**config.mk**
```make
export PLATFORM = ihp-sg13g2
export DESIGN_NAME = uart_rx_flat
export DESIGN_NICKNAME = d
export VERILOG_FILES = /design/src/rtl/uart_rx_if.sv /design/src/rtl/uart_rx.sv /design/src/flat_wrapper.sv
export SDC_FILE = /design/constraint.sdc
export NUM_CORES = 1
export LEC_CHECK = 0
export BUFFER_PORTS_ARGS = -buffer_cell sg13g2_buf_1
export CAP_MARGIN = 25
export CORE_UTILIZATION = 45
export CTS_CLUSTER_DIAMETER = 50
export DETAILED_ROUTE_END_ITERATION = 10
export PLACE_DENSITY = 0.76
export SLEW_MARGIN = 20
export SYNTH_ARGS = -nofsm -noshare
export SYNTH_HDL_FRONTEND = slang
export SYNTH_SLANG_ARGS = --single-unit
```
**constraint.sdc**
```tcl
create_clock -name clk -period 3.2 [get_ports clk]
set_input_delay 0.32 -clock clk [delete_from_list [all_inputs] [get_ports clk]]
set_output_delay 0.32 -clock clk [all_outputs]
set_load 0.01 [all_outputs]
```
**src/rtl/uart_rx_if.sv**
```systemverilog
// Receive-side link bundle: the serial line in, and the decoded byte and status strobes out.
interface uart_rx_if;
  logic       in_rx;
  logic [7:0] out_data;
  logic       byte_ready;
  logic       frame_err;
  logic       busy;

  modport master (
    input  in_rx,
    output out_data, byte_ready, frame_err, busy
  );

  modport slave (
    output in_rx,
    input  out_data, byte_ready, frame_err, busy
  );
endinterface

```
**src/rtl/uart_rx.sv**
```systemverilog
// 8N1 UART receiver: oversampled, mid-bit sampling, start-glitch rejection,
// one-cycle byte_ready / frame_err strobes and a break state for a held-low line.
module uart_rx #(
  parameter int CLK_HZ = 50_000_000,
  parameter int BAUD   = 115200,
  parameter int OVS    = 16
) (
  input  logic      clk,
  input  logic      reset_n,
  uart_rx_if.master rx_if
);

  localparam int DIV   = CLK_HZ / (BAUD * OVS);
  localparam int DIV_W = (DIV > 1) ? $clog2(DIV) : 1;
  localparam int OVS_W = $clog2(OVS);

  typedef enum logic [2:0] {IDLE, START, DATA, STOP, BRK} state_t;

  state_t           state;
  logic             rx_meta, rx_s;
  logic [DIV_W-1:0] div_cnt;
  logic [OVS_W-1:0] ovs_cnt;
  logic [2:0]       bit_cnt;
  logic [7:0]       shift;

  logic tick, ovs_mid, ovs_last;
  assign tick     = (div_cnt == DIV_W'(DIV - 1));
  assign ovs_mid  = (ovs_cnt == OVS_W'(OVS / 2 - 1));
  assign ovs_last = (ovs_cnt == OVS_W'(OVS - 1));

  // NOTE: the synchronizer resets to 1 (idle line) so leaving reset never looks like a start bit.
  always_ff @(posedge clk or negedge reset_n) begin
    if (!reset_n) begin
      rx_meta <= 1'b1;
      rx_s    <= 1'b1;
    end else begin
      rx_meta <= rx_if.in_rx;
      rx_s    <= rx_meta;
    end
  end

  // NOTE: non-blocking assignments throughout, so a later assignment in the same
  // branch (the counter clears on state entry) cleanly overrides the default update.
  always_ff @(posedge clk or negedge reset_n) begin
    if (!reset_n) begin
      state            <= IDLE;
      div_cnt          <= '0;
      ovs_cnt          <= '0;
      bit_cnt          <= '0;
      shift            <= '0;
      rx_if.out_data   <= '0;
      rx_if.byte_ready <= 1'b0;
      rx_if.frame_err  <= 1'b0;
      rx_if.busy       <= 1'b0;
    end else begin
      rx_if.byte_ready <= 1'b0;
      rx_if.frame_err  <= 1'b0;
      div_cnt          <= tick ? '0 : div_cnt + DIV_W'(1);
      if (tick) ovs_cnt <= ovs_last ? '0 : ovs_cnt + OVS_W'(1);

      unique case (state)
        IDLE: begin
          if (!rx_s) begin
            state      <= START;
            rx_if.busy <= 1'b1;
            div_cnt    <= '0;
            ovs_cnt    <= '0;
          end
        end
        START: begin
          // Still low at mid start bit means a real frame, otherwise a glitch.
          if (tick && ovs_mid) begin
            div_cnt <= '0;
            ovs_cnt <= '0;
            if (!rx_s) begin
              state   <= DATA;
              bit_cnt <= '0;
            end else begin
              state      <= IDLE;
              rx_if.busy <= 1'b0;
            end
          end
        end
        DATA: begin
          if (tick && ovs_last) begin
            shift <= {rx_s, shift[7:1]};
            if (bit_cnt == 3'd7) begin
              state   <= STOP;
              div_cnt <= '0;
              ovs_cnt <= '0;
            end else begin
              bit_cnt <= bit_cnt + 3'd1;
            end
          end
        end
        STOP: begin
          if (tick && ovs_last) begin
            div_cnt <= '0;
            ovs_cnt <= '0;
            if (rx_s) begin
              rx_if.out_data   <= shift;
              rx_if.byte_ready <= 1'b1;
              state            <= IDLE;
              rx_if.busy       <= 1'b0;
            end else begin
              rx_if.frame_err <= 1'b1;
              state           <= BRK;
            end
          end
        end
        BRK: begin
          if (rx_s) begin
            state      <= IDLE;
            rx_if.busy <= 1'b0;
            div_cnt    <= '0;
            ovs_cnt    <= '0;
          end
        end
        default: begin
          state      <= IDLE;
          rx_if.busy <= 1'b0;
        end
      endcase
    end
  end

endmodule

```
**src/flat_wrapper.sv**
```systemverilog
// flat-port wrapper written by rule: the top's interface ports become plain ports
module uart_rx_flat 
#(
  parameter int CLK_HZ = 50_000_000,
  parameter int BAUD   = 115200,
  parameter int OVS    = 16
)
  (clk, reset_n, rx_if_in_rx, rx_if_out_data, rx_if_byte_ready, rx_if_frame_err, rx_if_busy);
  uart_rx_if rx_if_i ();
  input  logic clk;
  input  logic reset_n;
  input wire logic [$bits(rx_if_i.in_rx)-1:0] rx_if_in_rx;
  output wire logic [$bits(rx_if_i.out_data)-1:0] rx_if_out_data;
  output wire logic [$bits(rx_if_i.byte_ready)-1:0] rx_if_byte_ready;
  output wire logic [$bits(rx_if_i.frame_err)-1:0] rx_if_frame_err;
  output wire logic [$bits(rx_if_i.busy)-1:0] rx_if_busy;
  assign rx_if_i.in_rx = rx_if_in_rx;
  assign rx_if_out_data = rx_if_i.out_data;
  assign rx_if_byte_ready = rx_if_i.byte_ready;
  assign rx_if_frame_err = rx_if_i.frame_err;
  assign rx_if_busy = rx_if_i.busy;
  uart_rx #(.CLK_HZ(CLK_HZ), .BAUD(BAUD), .OVS(OVS)) u_core (.clk(clk), .reset_n(reset_n), .rx_if(rx_if_i));
endmodule
```
**ihp-sg13g2_excerpts/config.mk**
```make
# Some lines of ihp-sg13g2/config.mk
# A value set with ?= is a default, which the design's own settings replace.
export DONT_USE_CELLS += \
sg13g2_lgcp_1 \
sg13g2_sighold \
sg13g2_slgcp_1 \
sg13g2_dfrbp_2
export MIN_ROUTING_LAYER    ?= Metal2
export MAX_ROUTING_LAYER    ?= Metal5
```
**ihp-sg13g2_excerpts/tech.lef**
```lef
# Some lines of ihp-sg13g2/lef/sg13g2_tech.lef
LAYER Metal1
  TYPE ROUTING ;
  DIRECTION HORIZONTAL ;
  PITCH 0.42 ;
  WIDTH 0.16 ;
END Metal1
LAYER Metal2
  TYPE ROUTING ;
  DIRECTION VERTICAL ;
  PITCH 0.48 ;
  WIDTH 0.20 ;
END Metal2
LAYER Metal3
  TYPE ROUTING ;
  DIRECTION HORIZONTAL ;
  PITCH 0.42 ;
  WIDTH 0.20 ;
END Metal3
LAYER Metal4
  TYPE ROUTING ;
  DIRECTION VERTICAL ;
  PITCH 0.48 ;
  WIDTH 0.20 ;
END Metal4
LAYER Metal5
  TYPE ROUTING ;
  DIRECTION HORIZONTAL ;
  PITCH 0.42 ;
  WIDTH 0.20 ;
END Metal5
# Some lines of ihp-sg13g2/lef/sg13g2_stdcell.lef
SITE CoreSite
  CLASS CORE ;
  SIZE 0.48 BY 3.78 ;
END CoreSite
```
**ihp-sg13g2_excerpts/setRC.tcl**
```tcl
# Some lines of ihp-sg13g2/setRC.tcl
# Resistance in kohm and capacitance in pF, per um of wire. Final timing uses extracted values instead.
set_layer_rc -layer Metal2 -resistance 2.53519E-03 -capacitance 1.69121E-04
set_layer_rc -layer Metal3 -resistance 1.54329E-03 -capacitance 1.82832E-04
set_layer_rc -layer Metal4 -resistance 6.31424E-04 -capacitance 1.66454E-04
set_layer_rc -layer Metal5 -resistance 6.84051E-04 -capacitance 8.57431E-05
set_wire_rc -signal -resistance 2.07259E-03 -capacitance 1.73072E-04
set_wire_rc -clock -resistance 2.48603E-03 -capacitance 1.44812E-04
```
**ihp-sg13g2_excerpts/cells.lib**
```liberty
/* An excerpt, not the whole library; the values are those that the flow read. It holds, for a
   selection of cell families, the type with the most instances after synthesis of run 1. Some cells
   of the worst setup path after layout of run 1 are included. Some of that path's arcs have their
   delay table, with only the index points near the path's slews and loads. Where several tables fit
   an arc's edges, the slowest sets its delay; tables that set no delay on this path are left out.
   Further tables are examples, with their first few index points only. Other cells, attributes and
   tables are omitted. */
/* ihp-sg13g2/lib/sg13g2_stdcell_typ_1p20V_25C.lib */
library (sg13g2_stdcell_typ_1p20V_25C) {
  delay_model : table_lookup;
  capacitive_load_unit (1,pf);
  leakage_power_unit : "1pW";
  time_unit : "1ns";
  voltage_unit : "1V";
  input_threshold_pct_fall : 50;
  input_threshold_pct_rise : 50;
  nom_temperature : 25;
  nom_voltage : 1.2;
  output_threshold_pct_fall : 50;
  output_threshold_pct_rise : 50;
  slew_lower_threshold_pct_fall : 20;
  slew_lower_threshold_pct_rise : 20;
  slew_upper_threshold_pct_fall : 80;
  slew_upper_threshold_pct_rise : 80;
  operating_conditions (sg13g2_stdcell_typ_1p20V_25C) {
    process : 1;
    temperature : 25;
    voltage : 1.2;
  }
  power_lut_template (POWER_7x7ds1) {
    variable_1 : input_transition_time;
    variable_2 : total_output_net_capacitance;
  }
  lu_table_template (TIMING_DELAY_7x7ds1) {
    variable_1 : input_net_transition;
    variable_2 : total_output_net_capacitance;
  }
  power_lut_template (passive_POWER_7x1ds1) {
    variable_1 : input_transition_time;
  }
  cell (sg13g2_and2_1) {
    area : 9.072;
    pin (X) {
      direction : "output";
      function : "(A*B)";
      timing () {
        related_pin : "B";
        timing_sense : positive_unate;
        timing_type : combinational;
        cell_rise (TIMING_DELAY_7x7ds1) {
          index_1 ("0.0186, 0.0966, 0.174");
          index_2 ("0.001, 0.0234, 0.039");
          values ( \
            "0.0708644, 0.139707, 0.183297", \
            "0.101782, 0.171414, 0.21506", \
            "0.12286, 0.19369, 0.237393" \
          );
        }
      }
    }
    pin (A) {
      direction : "input";
      capacitance : 0.00254256;
    }
    pin (B) {
      direction : "input";
      capacitance : 0.00253612;
    }
  }
  cell (sg13g2_dfrbpq_1) {
    area : 48.9888;
    cell_leakage_power : 510.516;
    pin (Q) {
      direction : "output";
      function : "IQ";
      timing () {
        related_pin : "CLK";
        timing_sense : non_unate;
        timing_type : rising_edge;
        cell_fall (TIMING_DELAY_7x7ds1) {
          index_1 ("0.0186, 0.0966");
          index_2 ("0.001, 0.0234");
          values ( \
            "0.154285, 0.209118", \
            "0.191894, 0.246853" \
          );
        }
      }
    }
    pin (CLK) {
      direction : "input";
      capacitance : 0.00276968;
      internal_power () {
        rise_power (passive_POWER_7x1ds1) {
          index_1 ("0.0186, 0.0966");
          values ( \
            "0.0110468, 0.0106605" \
          );
        }
      }
    }
    pin (D) {
      direction : "input";
      capacitance : 0.00141962;
    }
    pin (RESET_B) {
      direction : "input";
      capacitance : 0.00508666;
    }
    ff (IQ,IQN) {
      clear : "RESET_B'";
      clocked_on : "CLK";
      next_state : "D";
    }
  }
  cell (sg13g2_mux2_1) {
    area : 18.144;
    cell_leakage_power : 246.339;
    pin (X) {
      direction : "output";
      function : "(!S*A0)+(S*A1)";
      timing () {
        related_pin : "S";
        timing_sense : negative_unate;
        timing_type : combinational;
        when : "(A0 * !A1)";
        cell_rise (TIMING_DELAY_7x7ds1) {
          index_1 ("0.174, 0.3294, 0.6408, 1.263");
          index_2 ("0.001, 0.0234");
          values ( \
            "0.169573, 0.238893", \
            "0.198968, 0.268352", \
            "0.239616, 0.309238", \
            "0.291374, 0.361519" \
          );
        }
      }
      internal_power () {
        related_pin : "S";
        rise_power (POWER_7x7ds1) {
          index_1 ("0.0186, 0.0966");
          index_2 ("0.001, 0.0234");
          values ( \
            "0.00907677, 0.00945737", \
            "0.00898543, 0.00934673" \
          );
        }
      }
    }
    pin (A0) {
      direction : "input";
      capacitance : 0.00278055;
    }
    pin (A1) {
      direction : "input";
      capacitance : 0.00288461;
    }
    pin (S) {
      direction : "input";
      capacitance : 0.00505031;
    }
  }
  cell (sg13g2_nand2b_2) {
    area : 14.5152;
    pin (Y) {
      direction : "output";
      function : "!(!A_N*B)";
      timing () {
        related_pin : "A_N";
        timing_sense : positive_unate;
        timing_type : combinational;
        cell_fall (TIMING_DELAY_7x7ds1) {
          index_1 ("0.0186, 0.0966, 0.174");
          index_2 ("0.001, 0.0468");
          values ( \
            "0.0842136, 0.188233", \
            "0.122387, 0.226631", \
            "0.148539, 0.254066" \
          );
        }
      }
    }
    pin (A_N) {
      direction : "input";
      capacitance : 0.00219968;
    }
    pin (B) {
      direction : "input";
      capacitance : 0.00561566;
    }
  }
  cell (sg13g2_nand3_1) {
    area : 9.072;
    pin (Y) {
      direction : "output";
      function : "!(A*B*C)";
      timing () {
        related_pin : "C";
        timing_sense : negative_unate;
        timing_type : combinational;
        cell_fall (TIMING_DELAY_7x7ds1) {
          index_1 ("0.0186, 0.0966");
          index_2 ("0.039, 0.0648");
          values ( \
            "0.285443, 0.439264", \
            "0.317191, 0.471129" \
          );
        }
      }
    }
    pin (A) {
      direction : "input";
      capacitance : 0.00287977;
    }
    pin (B) {
      direction : "input";
      capacitance : 0.00300949;
    }
    pin (C) {
      direction : "input";
      capacitance : 0.00297917;
    }
  }
  cell (sg13g2_nor2_1) {
    area : 7.2576;
    cell_leakage_power : 82.9235;
    pin (Y) {
      direction : "output";
      function : "!(A+B)";
    }
    pin (A) {
      direction : "input";
      capacitance : 0.00304068;
    }
    pin (B) {
      direction : "input";
      capacitance : 0.00291906;
    }
  }
  cell (sg13g2_nor4_2) {
    area : 21.7728;
    pin (Y) {
      direction : "output";
      function : "!(A+B+C+D)";
      timing () {
        related_pin : "C";
        timing_sense : negative_unate;
        timing_type : combinational;
        cell_rise (TIMING_DELAY_7x7ds1) {
          index_1 ("0.0186, 0.0966, 0.174");
          index_2 ("0.001, 0.0468");
          values ( \
            "0.0914896, 0.366506", \
            "0.115165, 0.392629", \
            "0.13108, 0.416917" \
          );
        }
      }
    }
    pin (A) {
      direction : "input";
      capacitance : 0.00575888;
    }
    pin (B) {
      direction : "input";
      capacitance : 0.00571716;
    }
    pin (C) {
      direction : "input";
      capacitance : 0.00567206;
    }
    pin (D) {
      direction : "input";
      capacitance : 0.00553397;
    }
  }
}
```
=== Use of the excerpt's cells after synthesis of run 1 ===
{| class="wikitable"
|+ Instances and area
! cell !! number !! area of all instances (um^2)
|-
| dfrbpq_1 || 36 || 1763.6
|-
| mux2_1 || 16 || 290.3
|-
| nor2_1 || 14 || 101.6
|-
| nand3_1 || 9 || 81.6
|-
| and2_1 || 3 || 27.2
|-
| nor4_2 || 2 || 43.5
|-
| nand2b_2 || 1 || 14.5
|-
| types not in the excerpt (21) || 75 || 738.2
|-
| total || 156 || 3060.7
|}

=== Worst setup path after layout of run 1, arc by arc ===
With extracted wires. A load is pins plus wire; the timer also models wire resistance, so a delay can differ from the table's value at that load.

* Kind: reg-to-reg
* Clock arrival at the launching flip-flop: 0.2192 ns

{| class="wikitable"
|+ Arc by arc
! cell !! arc !! transitions !! wire delay to the input (ns) !! slew at the input (ns) !! output load (pF) !! cell delay (ns)
|-
| dfrbpq_1 || CLK to Q || rise to fall || 0.0000 || 0.0419 || 0.0207 || 0.2138
|-
| nand2b_2 || A_N to Y || fall to fall || 0.0000 || 0.0712 || 0.0265 || 0.1678
|-
| nor4_2 || C to Y || fall to rise || 0.0003 || 0.0960 || 0.0080 || 0.1570
|-
| and2_1 || B to X || rise to rise || 0.0001 || 0.1333 || 0.0141 || 0.1527
|-
| nand3_1 || C to Y || rise to fall || 0.0001 || 0.0700 || 0.0498 || 0.3698
|-
| mux2_1 || S to X || fall to rise || 0.0012 || 0.4205 || 0.0075 || 0.2311
|}

* Arrival time: 1.5133 ns
* Data required time: 3.2984 ns
* Slack: 1.7851 ns

==> impl_metrics.env, run 1 <==
export IMPL_power_share_combinational_pct=10.5
export IMPL_whs_ns=0.196
export IMPL_outcome="completed"
export IMPL_grt_pass1_wl_mm=7.68
export IMPL_ys_types=28
export IMPL_hp_class="register to register"
export IMPL_synth_seq_cells=36
export IMPL_hold_buffers=0
export IMPL_syn_num_nets=159
export IMPL_clk_latency_ns=0.22
export IMPL_via_count=1262
export IMPL_root_buffer="buf_4"
export IMPL_firstDrtPassIters=5
export IMPL_io_pins=14
export IMPL_antenna_cells=0
export IMPL_synthSimpleGateAreaFrac_pct=18.3
export IMPL_dieWidth_um=117
export IMPL_rows=21
export IMPL_max_freq_ghz=0.707
export IMPL_seq_area_frac_synth_pct=57.6
export IMPL_synth_comb_area_leader="simple AND/OR/NAND/NOR gates"
export IMPL_startpoint="u_core.div_cnt[2]"
export IMPL_die_area_um2=13800
export IMPL_drive_above_1_share_pct=7.03
export IMPL_synth_top_cells_by_area="dfrbpq_1 58%, mux2_1 9.5%, nor2_1 3.3%"
export IMPL_die_h_um=117
export IMPL_synth_mux_area_share_pct=9.48
export IMPL_port_buffers=13
export IMPL_fillers=365
export IMPL_synth_top_cell_area_share_pct=57.6
export IMPL_final_setup_tns_ns=0
export IMPL_yosys_area_top_type="dfrbpq_1"
export IMPL_leakage_nw=216
export IMPL_arrival_ns=1.51
export IMPL_ir_drop_uv=2010
export IMPL_synth_most_common_cell="dfrbpq_1"
export IMPL_avgSynthCellArea_um2=19.6
export IMPL_report_final_hold_viol_count=0
export IMPL_htree_levels=3
export IMPL_setup_viol=0
export IMPL_drt_first_iter_violations=83
export IMPL_synth_common_cells="36 x dfrbpq_1, 16 x mux2_1, 14 x nor2_1"
export IMPL_routed_wl_mm=4.45
export IMPL_power_internal_w=0.000821
export IMPL_swShare_pct=18.5
export IMPL_worst_slew_pin_slew_ns=0.421
export IMPL_grt_pass1_vias=1293
export IMPL_cts_tree="done"
export IMPL_worstHoldStart="u_core.rx_meta"
export IMPL_cp_data_required_time_ns=3.30
export IMPL_drtAntennaViolNets=0
export IMPL_grt_max_degree=9
export IMPL_area_delta_synth_final_pct=7.94
export IMPL_path_class="register to register"
export IMPL_nets=186
export IMPL_end_kind="register"
export IMPL_postCtsSetupBuffers=0
export IMPL_overflow=0
export IMPL_synth_compound_area_share_pct=7.76
export IMPL_detail_route_wl_per_cell_um=24.0
export IMPL_p_seq_share_pct=68.9
export IMPL_drv_fanout=0
export IMPL_routabilityCongestion=0.496
export IMPL_rsz0062_at_grt="false"
export IMPL_antenna_found_initial=0
export IMPL_synth_cells=156
export IMPL_rrSetupSlack_ns=1.79
export IMPL_yosys_warnings=1
export IMPL_dp_hpwl_mm=3.42
export IMPL_p_clk_share_pct=20.6
export IMPL_clk_transition_reported_paths_ns=0.04
export IMPL_grt_util_all_layers_pct=5.04
export IMPL_synth_cell_area_um2=3060
export IMPL_numCtsBuffers=9
export IMPL_worst_path_max_fanout=8
export IMPL_synth_xor_area_share_pct=3.32
export IMPL_layout_min_cycle_time_ns=1.41
export IMPL_switchingPower_w=0.000186
export IMPL_routed_via_density=6.82
export IMPL_start_util_pct=47.0
export IMPL_max_cap_violations=0
export IMPL_post_cts_resized=0
export IMPL_slew_viol_final=0
export IMPL_drc_errors=0
export IMPL_slew_limit_headroom_pct=83.2
export IMPL_min_period_over_period_pct=44.2
export IMPL_cellPowerDensity_nw_per_um2=305
export IMPL_cts_num_sinks=36
export IMPL_timing_rr_start="u_core.div_cnt[2]"
export IMPL_ys_flop_type="dfrbpq_1"
export IMPL_core_area_um2=6520
export IMPL_fin_skew_ns=0.00612
export IMPL_utilization_pct=50.7
export IMPL_max_clock_path_buffers=2
export IMPL_taps=0
export IMPL_critPathLaunchType="register"
## final timing paths
kind | to | cells past startpoint
setup / recovery | u_core.rx_if.out_data[6] | 5
hold / removal | u_core.rx_s | 0
setup reg to reg | u_core.rx_if.out_data[6] | 5
hold reg to reg | u_core.rx_s | 0
max in group asynchronous | u_core.rx_if.out_data[7] | 3
min in group asynchronous | u_core.ovs_cnt[0] | 1
## cell type report
class                      count  area, um^2  area share (%)
clock inverter                 4        21.8           0.659
inverter                       6        32.7           0.988
timing repair buffer          23         167            5.05
sequential                    36        1760            53.4
clock buffer                   9         131            3.95
multi-input combinational    107        1190            36.0
## flip-flops by register name, summed over array words and instances, names as in the netlist, 3 cells and up
signal                 cells
u_core.rx_if.out_data      8
u_core.shift               8
u_core.div_cnt             5
u_core.ovs_cnt             4
u_core.bit_cnt             3
u_core.state               3
## worst max-delay path, stage by stage (launching register included)
cell	delay (ns)
dfrbpq_1	0.21
nand2b_2	0.17
nor4_2	0.16
and2_1	0.15
nand3_1	0.37
mux2_1	0.23
## per-layer routing
| metal | track usage [%] | vias up | routed length [um] |
|---|---|---|---|
| Metal2 | 12.8 | 588 | 2270 |
| Metal1 | - | 629 | - |
| Metal5 | 0 | - | 13 |
| Metal3 | 7.77 | 43 | 1950 |
| Metal4 | 0.207 | 2 | 214 |
## layout by cell type, fill, tap and decap left out
| master | n |
|---|---|
| dfrbpq_1 | 36 |
| buf_1 | 23 |
| mux2_1 | 16 |
| nor2_1 | 14 |
| nand2_1 | 11 |
| inv_1 | 10 |
| nand3_1 | 9 |
| buf_4 | 9 |
| o21ai_1 | 8 |
| nand2b_1 | 7 |
| a22oi_1 | 6 |
| xor2_1 | 5 |
| a21oi_1 | 5 |
| nor3_1 | 4 |
| and2_1 | 3 |
| nor2b_1 | 3 |
| xnor2_1 | 2 |
| nor4_2 | 2 |
| a21o_1 | 2 |
| nand3b_1 | 2 |
| a221oi_1 | 2 |
| nand2_2 | 1 |
| nand2b_2 | 1 |
| or2_1 | 1 |
| or4_1 | 1 |
| nor4_1 | 1 |
| or3_1 | 1 |
## power groups by stage
stage | registers (W) | clock network (W) | logic, W
floorplan | 0.000695 | 0 | 0.0000871
global placement | 0.000699 | 0 | 0.0000978
detailed placement | 0.000701 | 0 | 0.000104
CTS | 0.000694 | 0.000215 | 0.000105
global route | 0.000697 | 0.000234 | 0.000118
finish | 0.000694 | 0.000208 | 0.000105
## cell families (layout without fill, tap and decap cells)
| kind of cell | after synthesis | in the layout |
|---|---|---|
| flip-flops | 36 | 36 |
| multiplexers | 16 | 16 |
| buffers and inverters | 13 | 42 |
| AO/OA/AOI/OAI | 23 | 23 |
| XOR/XNOR | 7 | 7 |
| AND/OR/NAND/NOR | 61 | 61 |
## metrics by stage
stage	total power, W	cell area [um^2]	worst slack (ns)	std cells
floorplan	0.000782	3060	2.16	156
global placement	0.000797	3150	1.87	172
detailed placement	0.000805	3150	1.79	172
CTS	0.00101	3300	1.78	185
global route	0.00105	3300	1.66	185
finish	0.00101	3300	1.79	185
Note: power is estimated with default switching activity, not from simulation.
==> run 2: changes to the inputs <==
- ABC_AREA: unset -> 1
- clock period: 3.2 -> 1.4 ns (I/O delays scaled with it)
==> impl_metrics.env, run 2 <==
export IMPL_outcome="completed"
export IMPL_post_cts_resized=0
export IMPL_cts_num_sinks=36
export IMPL_dp_hpwl_mm=3.08
export IMPL_grt_util_all_layers_pct=4.60
export IMPL_ir_drop_uv=5770
export IMPL_routed_via_density=5.68
export IMPL_grt_pass1_vias=1308
export IMPL_grt_max_degree=9
export IMPL_drtAntennaViolNets=0
export IMPL_report_final_hold_viol_count=0
export IMPL_hp_class="primary input to asynchronous set/reset pin"
export IMPL_io_pins=14
export IMPL_clk_transition_reported_paths_ns=0.04
export IMPL_synth_common_cells="39 x nand2_1, 36 x dfrbpq_1, 23 x inv_1"
export IMPL_taps=0
export IMPL_yosys_area_top_type="dfrbpq_1"
export IMPL_rows=21
export IMPL_worst_path_max_fanout=8
export IMPL_postCtsSetupBuffers=0
export IMPL_final_cell_mix="39 x nand2_1, 36 x dfrbpq_1, 27 x inv_1, 22 x buf_1, 20 x o21ai_1"
export IMPL_top_regs="u_core.rx_if.out_data: 8 flops, u_core.shift: 8 flops, u_core.div_cnt: 5 flops"
export IMPL_layout_cells_non_filler=219
export IMPL_grt_pass1_wl_mm=6.98
export IMPL_power_w=0.00252
export IMPL_synth_cell_area_um2=3030
export IMPL_dp_cells=205
export IMPL_synth_top_cells_by_area="dfrbpq_1 58%, nand2_1 9.3%, o21ai_1 6.0%"
export IMPL_syn_num_nets=187
export IMPL_avgSynthCellArea_um2=16.5
export IMPL_ys_types=24
export IMPL_max_clock_path_buffers=2
export IMPL_htree_levels=3
export IMPL_arrival_ns=1.33
export IMPL_via_count=1243
export IMPL_synth_seq_cells=36
export IMPL_fin_skew_ns=0.00557
export IMPL_die_area_um2=13700
export IMPL_rsz0062_at_grt="false"
export IMPL_synth_top_cell_area_share_pct=58.2
export IMPL_slew_limit_headroom_pct=88.5
export IMPL_ys_flop_type="dfrbpq_1"
export IMPL_routabilityCongestion=0.456
export IMPL_max_freq_ghz=0.807
export IMPL_drive_above_1_share_pct=9.59
export IMPL_drv_fanout=0
export IMPL_leakage_nw=210
export IMPL_area_delta_synth_final_pct=8.99
export IMPL_clk_latency_ns=0.23
export IMPL_antenna_cells=0
export IMPL_detail_route_wl_per_cell_um=18.4
export IMPL_root_buffer="buf_4"
export IMPL_drt_first_iter_violations=60
export IMPL_reg2reg_depth=7
export IMPL_antenna_found_initial=0
export IMPL_synth_cells=184
export IMPL_critPathLaunchType="register"
export IMPL_firstDrtPassIters=4
export IMPL_seq_area_frac_synth_pct=58.2
export IMPL_drc_errors=0
export IMPL_cp_data_required_time_ns=1.49
export IMPL_min_period_over_period_pct=88.5
export IMPL_max_cap_violations=0
export IMPL_die_h_um=117
export IMPL_nets=220
export IMPL_slew_viol_final=0
export IMPL_cts_tree="done"
export IMPL_final_setup_tns_ns=0
export IMPL_core_area_um2=6480
export IMPL_port_buffers=13
export IMPL_final_common_cell="nand2_1"
export IMPL_layout_min_cycle_time_ns=1.24
export IMPL_whs_ns=0.182
export IMPL_dieWidth_um=117
export IMPL_numCtsBuffers=9
export IMPL_overflow=0
export IMPL_utilization_pct=51.0
export IMPL_routed_wl_mm=4.04
export IMPL_end_kind="register"
export IMPL_startpoint="u_core.div_cnt[1]"
export IMPL_start_util_pct=46.8
export IMPL_yosys_warnings=1
export IMPL_path_class="register to register"
export IMPL_timing_rr_start="u_core.div_cnt[1]"
export IMPL_worst_slew_pin_slew_ns=0.289
export IMPL_synth_most_common_cell="nand2_1"
export IMPL_cellPowerDensity_nw_per_um2=763
export IMPL_setup_viol=0
==> run 2: cell count changes after synthesis, sizes merged, moves of 3 or more <==
cell,change
nor3,+12
o21ai,+12
a22oi,-6
nor2,+4
nor4,-3
nand2b,-5
mux2,-15
xor2,-5
nand2,+28
inv,+18
buf,-4
==> run 2: final timing paths <==
path                                                  to  slack, ns
worst max-delay path            u_core.rx_if.out_data[6]       0.16
worst min-delay path                   u_core.bit_cnt[2]       0.18
worst max register to register  u_core.rx_if.out_data[6]       0.16
worst min register to register               u_core.rx_s       0.20
max in group asynchronous              u_core.div_cnt[2]       0.78
min in group clk                             u_core.rx_s       0.20
==> run 2: what timing repair did <==
action	4_1_cts	5_1_grt
endpoints found under the hold margin	0	1
endpoints found under the setup margin	0	0
hold buffers	0	1
==> run 2: cells by family after synthesis <==
| kind of cell | count (synthesis) | synth area share [%] |
|---|---|---|
| flops | 36 | 58.2 |
| buf+inv | 27 | 6.95 |
| xor+xnor | 1 | 0.479 |
| simple gates | 94 | 26.1 |
| mux | 1 | 0.599 |
| compound gates | 25 | 7.67 |
==> run 2: metrics by stage <==
stage	cell area [um^2]	setup WS, ns
finish	3300	0.161
global route	3300	0.00173
CTS	3280	0.145
detailed placement	3130	0.135
global placement	3130	0.156
floorplan	3030	0.290
==> run 2: layer usage <==
| metal | wire, um | share of wire [%] | GRT usage, % |
|---|---|---|---|
| Metal5 | 0 | 0 | 0 |
| Metal4 | 54 | 1.3 | 0 |
| Metal3 | 1790 | 44 | 7.46 |
| Metal2 | 2200 | 54 | 11.4 |
==> run 2: area by class of cell <==
| type | instances | area, um^2 |
|---|---|---|
| multi-input cells | 121 | 1050 |
| clock inverters | 4 | 21.8 |
| repair buffers | 25 | 194 |
| fillers | 374 | 3180 |
| clock buffers | 9 | 131 |
| inverters | 24 | 136 |
| flip-flops and latches | 36 | 1760 |
==> run 2: power breakdown <==
group / total, W / switching, W / internal [W]
Sequential: 0.00159 / 0.0000556 / 0.00153
Combinational: 0.000455 / 0.000294 / 0.000161
Clock: 0.000476 / 0.000232 / 0.000244
Total: 0.00252 / 0.000582 / 0.00194
==> run 2: worst max-delay path, stage by stage, from the launching register on <==
cell,delay [ns]
dfrbpq_1,0.22
inv_4,0.04
nor2_2,0.05
nand4_1,0.16
nor3_2,0.16
nand3_1,0.19
buf_1,0.18
o21ai_1,0.10
==> run 3: changes to the inputs <==
- PLACE_DENSITY: 0.76 -> 0.66
==> impl_metrics.env, run 3 (synthesis gave the netlist of run 2 again) <==
export IMPL_start_util_pct=46.8
export IMPL_dieWidth_um=117
export IMPL_final_common_cell="nand2_1"
export IMPL_cellPowerDensity_nw_per_um2=756
export IMPL_dp_hpwl_mm=3.27
export IMPL_core_area_um2=6480
export IMPL_io_pins=14
export IMPL_post_cts_resized=0
export IMPL_drtAntennaViolNets=0
export IMPL_layout_min_cycle_time_ns=1.24
export IMPL_ir_drop_uv=5980
export IMPL_overflow=0
export IMPL_clk_transition_reported_paths_ns=0.04
export IMPL_worstHoldStart="rx_if_in_rx"
export IMPL_whs_endpoint="u_core.rx_meta"
export IMPL_final_cell_mix="39 x nand2_1, 36 x dfrbpq_1, 27 x inv_1, 26 x buf_1, 20 x o21ai_1"
export IMPL_detail_route_wl_per_cell_um=19.5
export IMPL_top_regs="u_core.rx_if.out_data: 8 flops, u_core.shift: 8 flops, u_core.div_cnt: 5 flops"
export IMPL_arrival_ns=1.34
export IMPL_final_area_um2=3340
export IMPL_max_cap_violations=0
export IMPL_max_clock_path_buffers=2
export IMPL_hp_class="primary input to register"
export IMPL_max_freq_ghz=0.805
export IMPL_grt_max_degree=9
export IMPL_root_buffer="buf_4"
export IMPL_timing_rr_start="u_core.div_cnt[1]"
export IMPL_drc_errors=0
export IMPL_routabilityCongestion=0.455
export IMPL_path_class="register to register"
export IMPL_rrSetupSlack_ns=0.16
export IMPL_cts_num_sinks=36
export IMPL_grt_pass1_vias=1293
export IMPL_fillers=391
export IMPL_taps=0
export IMPL_setup_viol=0
export IMPL_holdPathStages=2
export IMPL_critPathLaunchType="register"
export IMPL_clk_latency_ns=0.22
export IMPL_outcome="completed"
export IMPL_htree_levels=3
export IMPL_utilization_pct=51.6
export IMPL_routed_via_density=5.66
export IMPL_multi_input_comb_area_um2=1050
export IMPL_slew_limit_headroom_pct=87.9
export IMPL_drv_fanout=0
export IMPL_rows=21
export IMPL_routed_wl_mm=4.37
export IMPL_report_final_hold_viol_count=0
export IMPL_port_buffers=13
export IMPL_grt_util_all_layers_pct=4.87
export IMPL_cp_common_cell="nand2_1"
export IMPL_r2r_end="u_core.state[1]"
export IMPL_worst_path_max_fanout=6
export IMPL_rsz0062_at_grt="false"
export IMPL_via_count=1267
export IMPL_slew_viol_final=0
export IMPL_final_setup_tns_ns=0
export IMPL_die_h_um=117
export IMPL_min_period_over_period_pct=88.7
export IMPL_area_delta_synth_final_pct=10.4
export IMPL_worst_slew_pin_slew_ns=0.303
export IMPL_cp_data_required_time_ns=1.50
export IMPL_grt_pass1_wl_mm=7.47
export IMPL_seqCellArea_um2=1760
export IMPL_reg2reg_depth=10
export IMPL_antenna_cells=0
export IMPL_end_kind="register"
export IMPL_worstPathCellList="inv_4 -> nor2_2 -> inv_1 -> nor3_2 -> nand4_1 -> buf_4 -> a21oi_2 -> nand3_1 -> nand2_1 -> nand2_1"
export IMPL_whs_ns=0.0224
export IMPL_firstDrtPassIters=4
export IMPL_antenna_found_initial=0
export IMPL_cts_tree="done"
export IMPL_drt_first_iter_violations=82
export IMPL_numCtsBuffers=9
export IMPL_nets=225
export IMPL_place_ws_ns=0.0740
export IMPL_placed_area_um2=3140
export IMPL_fin_ws_ns=0.159
export IMPL_die_area_um2=13700
export IMPL_slowest_delay_ns=0.23
export IMPL_slowest_stage="dfrbpq_1"
export IMPL_fin_skew_ns=0.00488
export IMPL_leakage_nw=205
export IMPL_drive_above_1_share_pct=10.3
run 3: changes by cell type in the layout (fill, tap and decap cells not counted), sizes merged:
cell,delta
buf,+6
dlygate4sd3,-1
run 3: metal layers:
| metal | wire [um] | up-vias | track usage, % | share of wire (%) |
|---|---|---|---|---|
| Metal1 | - | 696 | - | - |
| Metal2 | 2500 | 563 | 12.9 | 57 |
| Metal3 | 1840 | 8 | 7.31 | 42 |
| Metal4 | 30 | 0 | 0 | 0.69 |
| Metal5 | 0 | - | 0 | 0 |
run 3: through the flow:
step / instances / total power, W
CTS: 219 / 0.00254
finish: 224 / 0.00253
global route: 224 / 0.00266
global placement: 206 / 0.00205
detailed placement: 206 / 0.00206
floorplan: 184 / 0.00194
run 3: worst max-delay path by stage:
stage,from,slack [ns],to
3_3_place_gp,u_core.div_cnt[1],0.16,u_core.state[1]
4_1_cts,u_core.div_cnt[1],0.06,u_core.rx_if.out_data[3]
5_1_grt,u_core.div_cnt[3],0.02,u_core.bit_cnt[1]
6_report,u_core.div_cnt[1],0.16,u_core.state[1]
3_5_place_dp,u_core.div_cnt[1],0.07,u_core.rx_if.out_data[3]
2_1_floorplan,u_core.div_cnt[1],0.29,u_core.rx_if.out_data[1]
run 3: layout make-up:
cell class	instances	share of cell area, %
inverter	24	4.07
clock inverter	4	0.651
timing repair buffer	30	7.06
clock buffer	9	3.91
multi-input combinational	121	31.5
sequential	36	52.8
run 3: power by group:
| group | internal, W | switching (W) |
|---|---|---|
| combinational | 0.000165 | 0.000294 |
| clock | 0.000244 | 0.000234 |
| sequential | 0.00153 | 0.0000568 |
| total | 0.00194 | 0.000585 |
run 3: what timing repair did:
action                                 CTS  global route
setup buffers                            0             5
setup endpoints to repair                0            11
hold buffers                             0             0
endpoints found under the hold margin    0             0
run 3: critical path: cells and delay by family, from the launching register on:
kind / cells / cell delay [ns]
compound gates: 1 / 0.12
flops: 1 / 0.23
buf+inv: 3 / 0.22
simple gates: 6 / 0.56
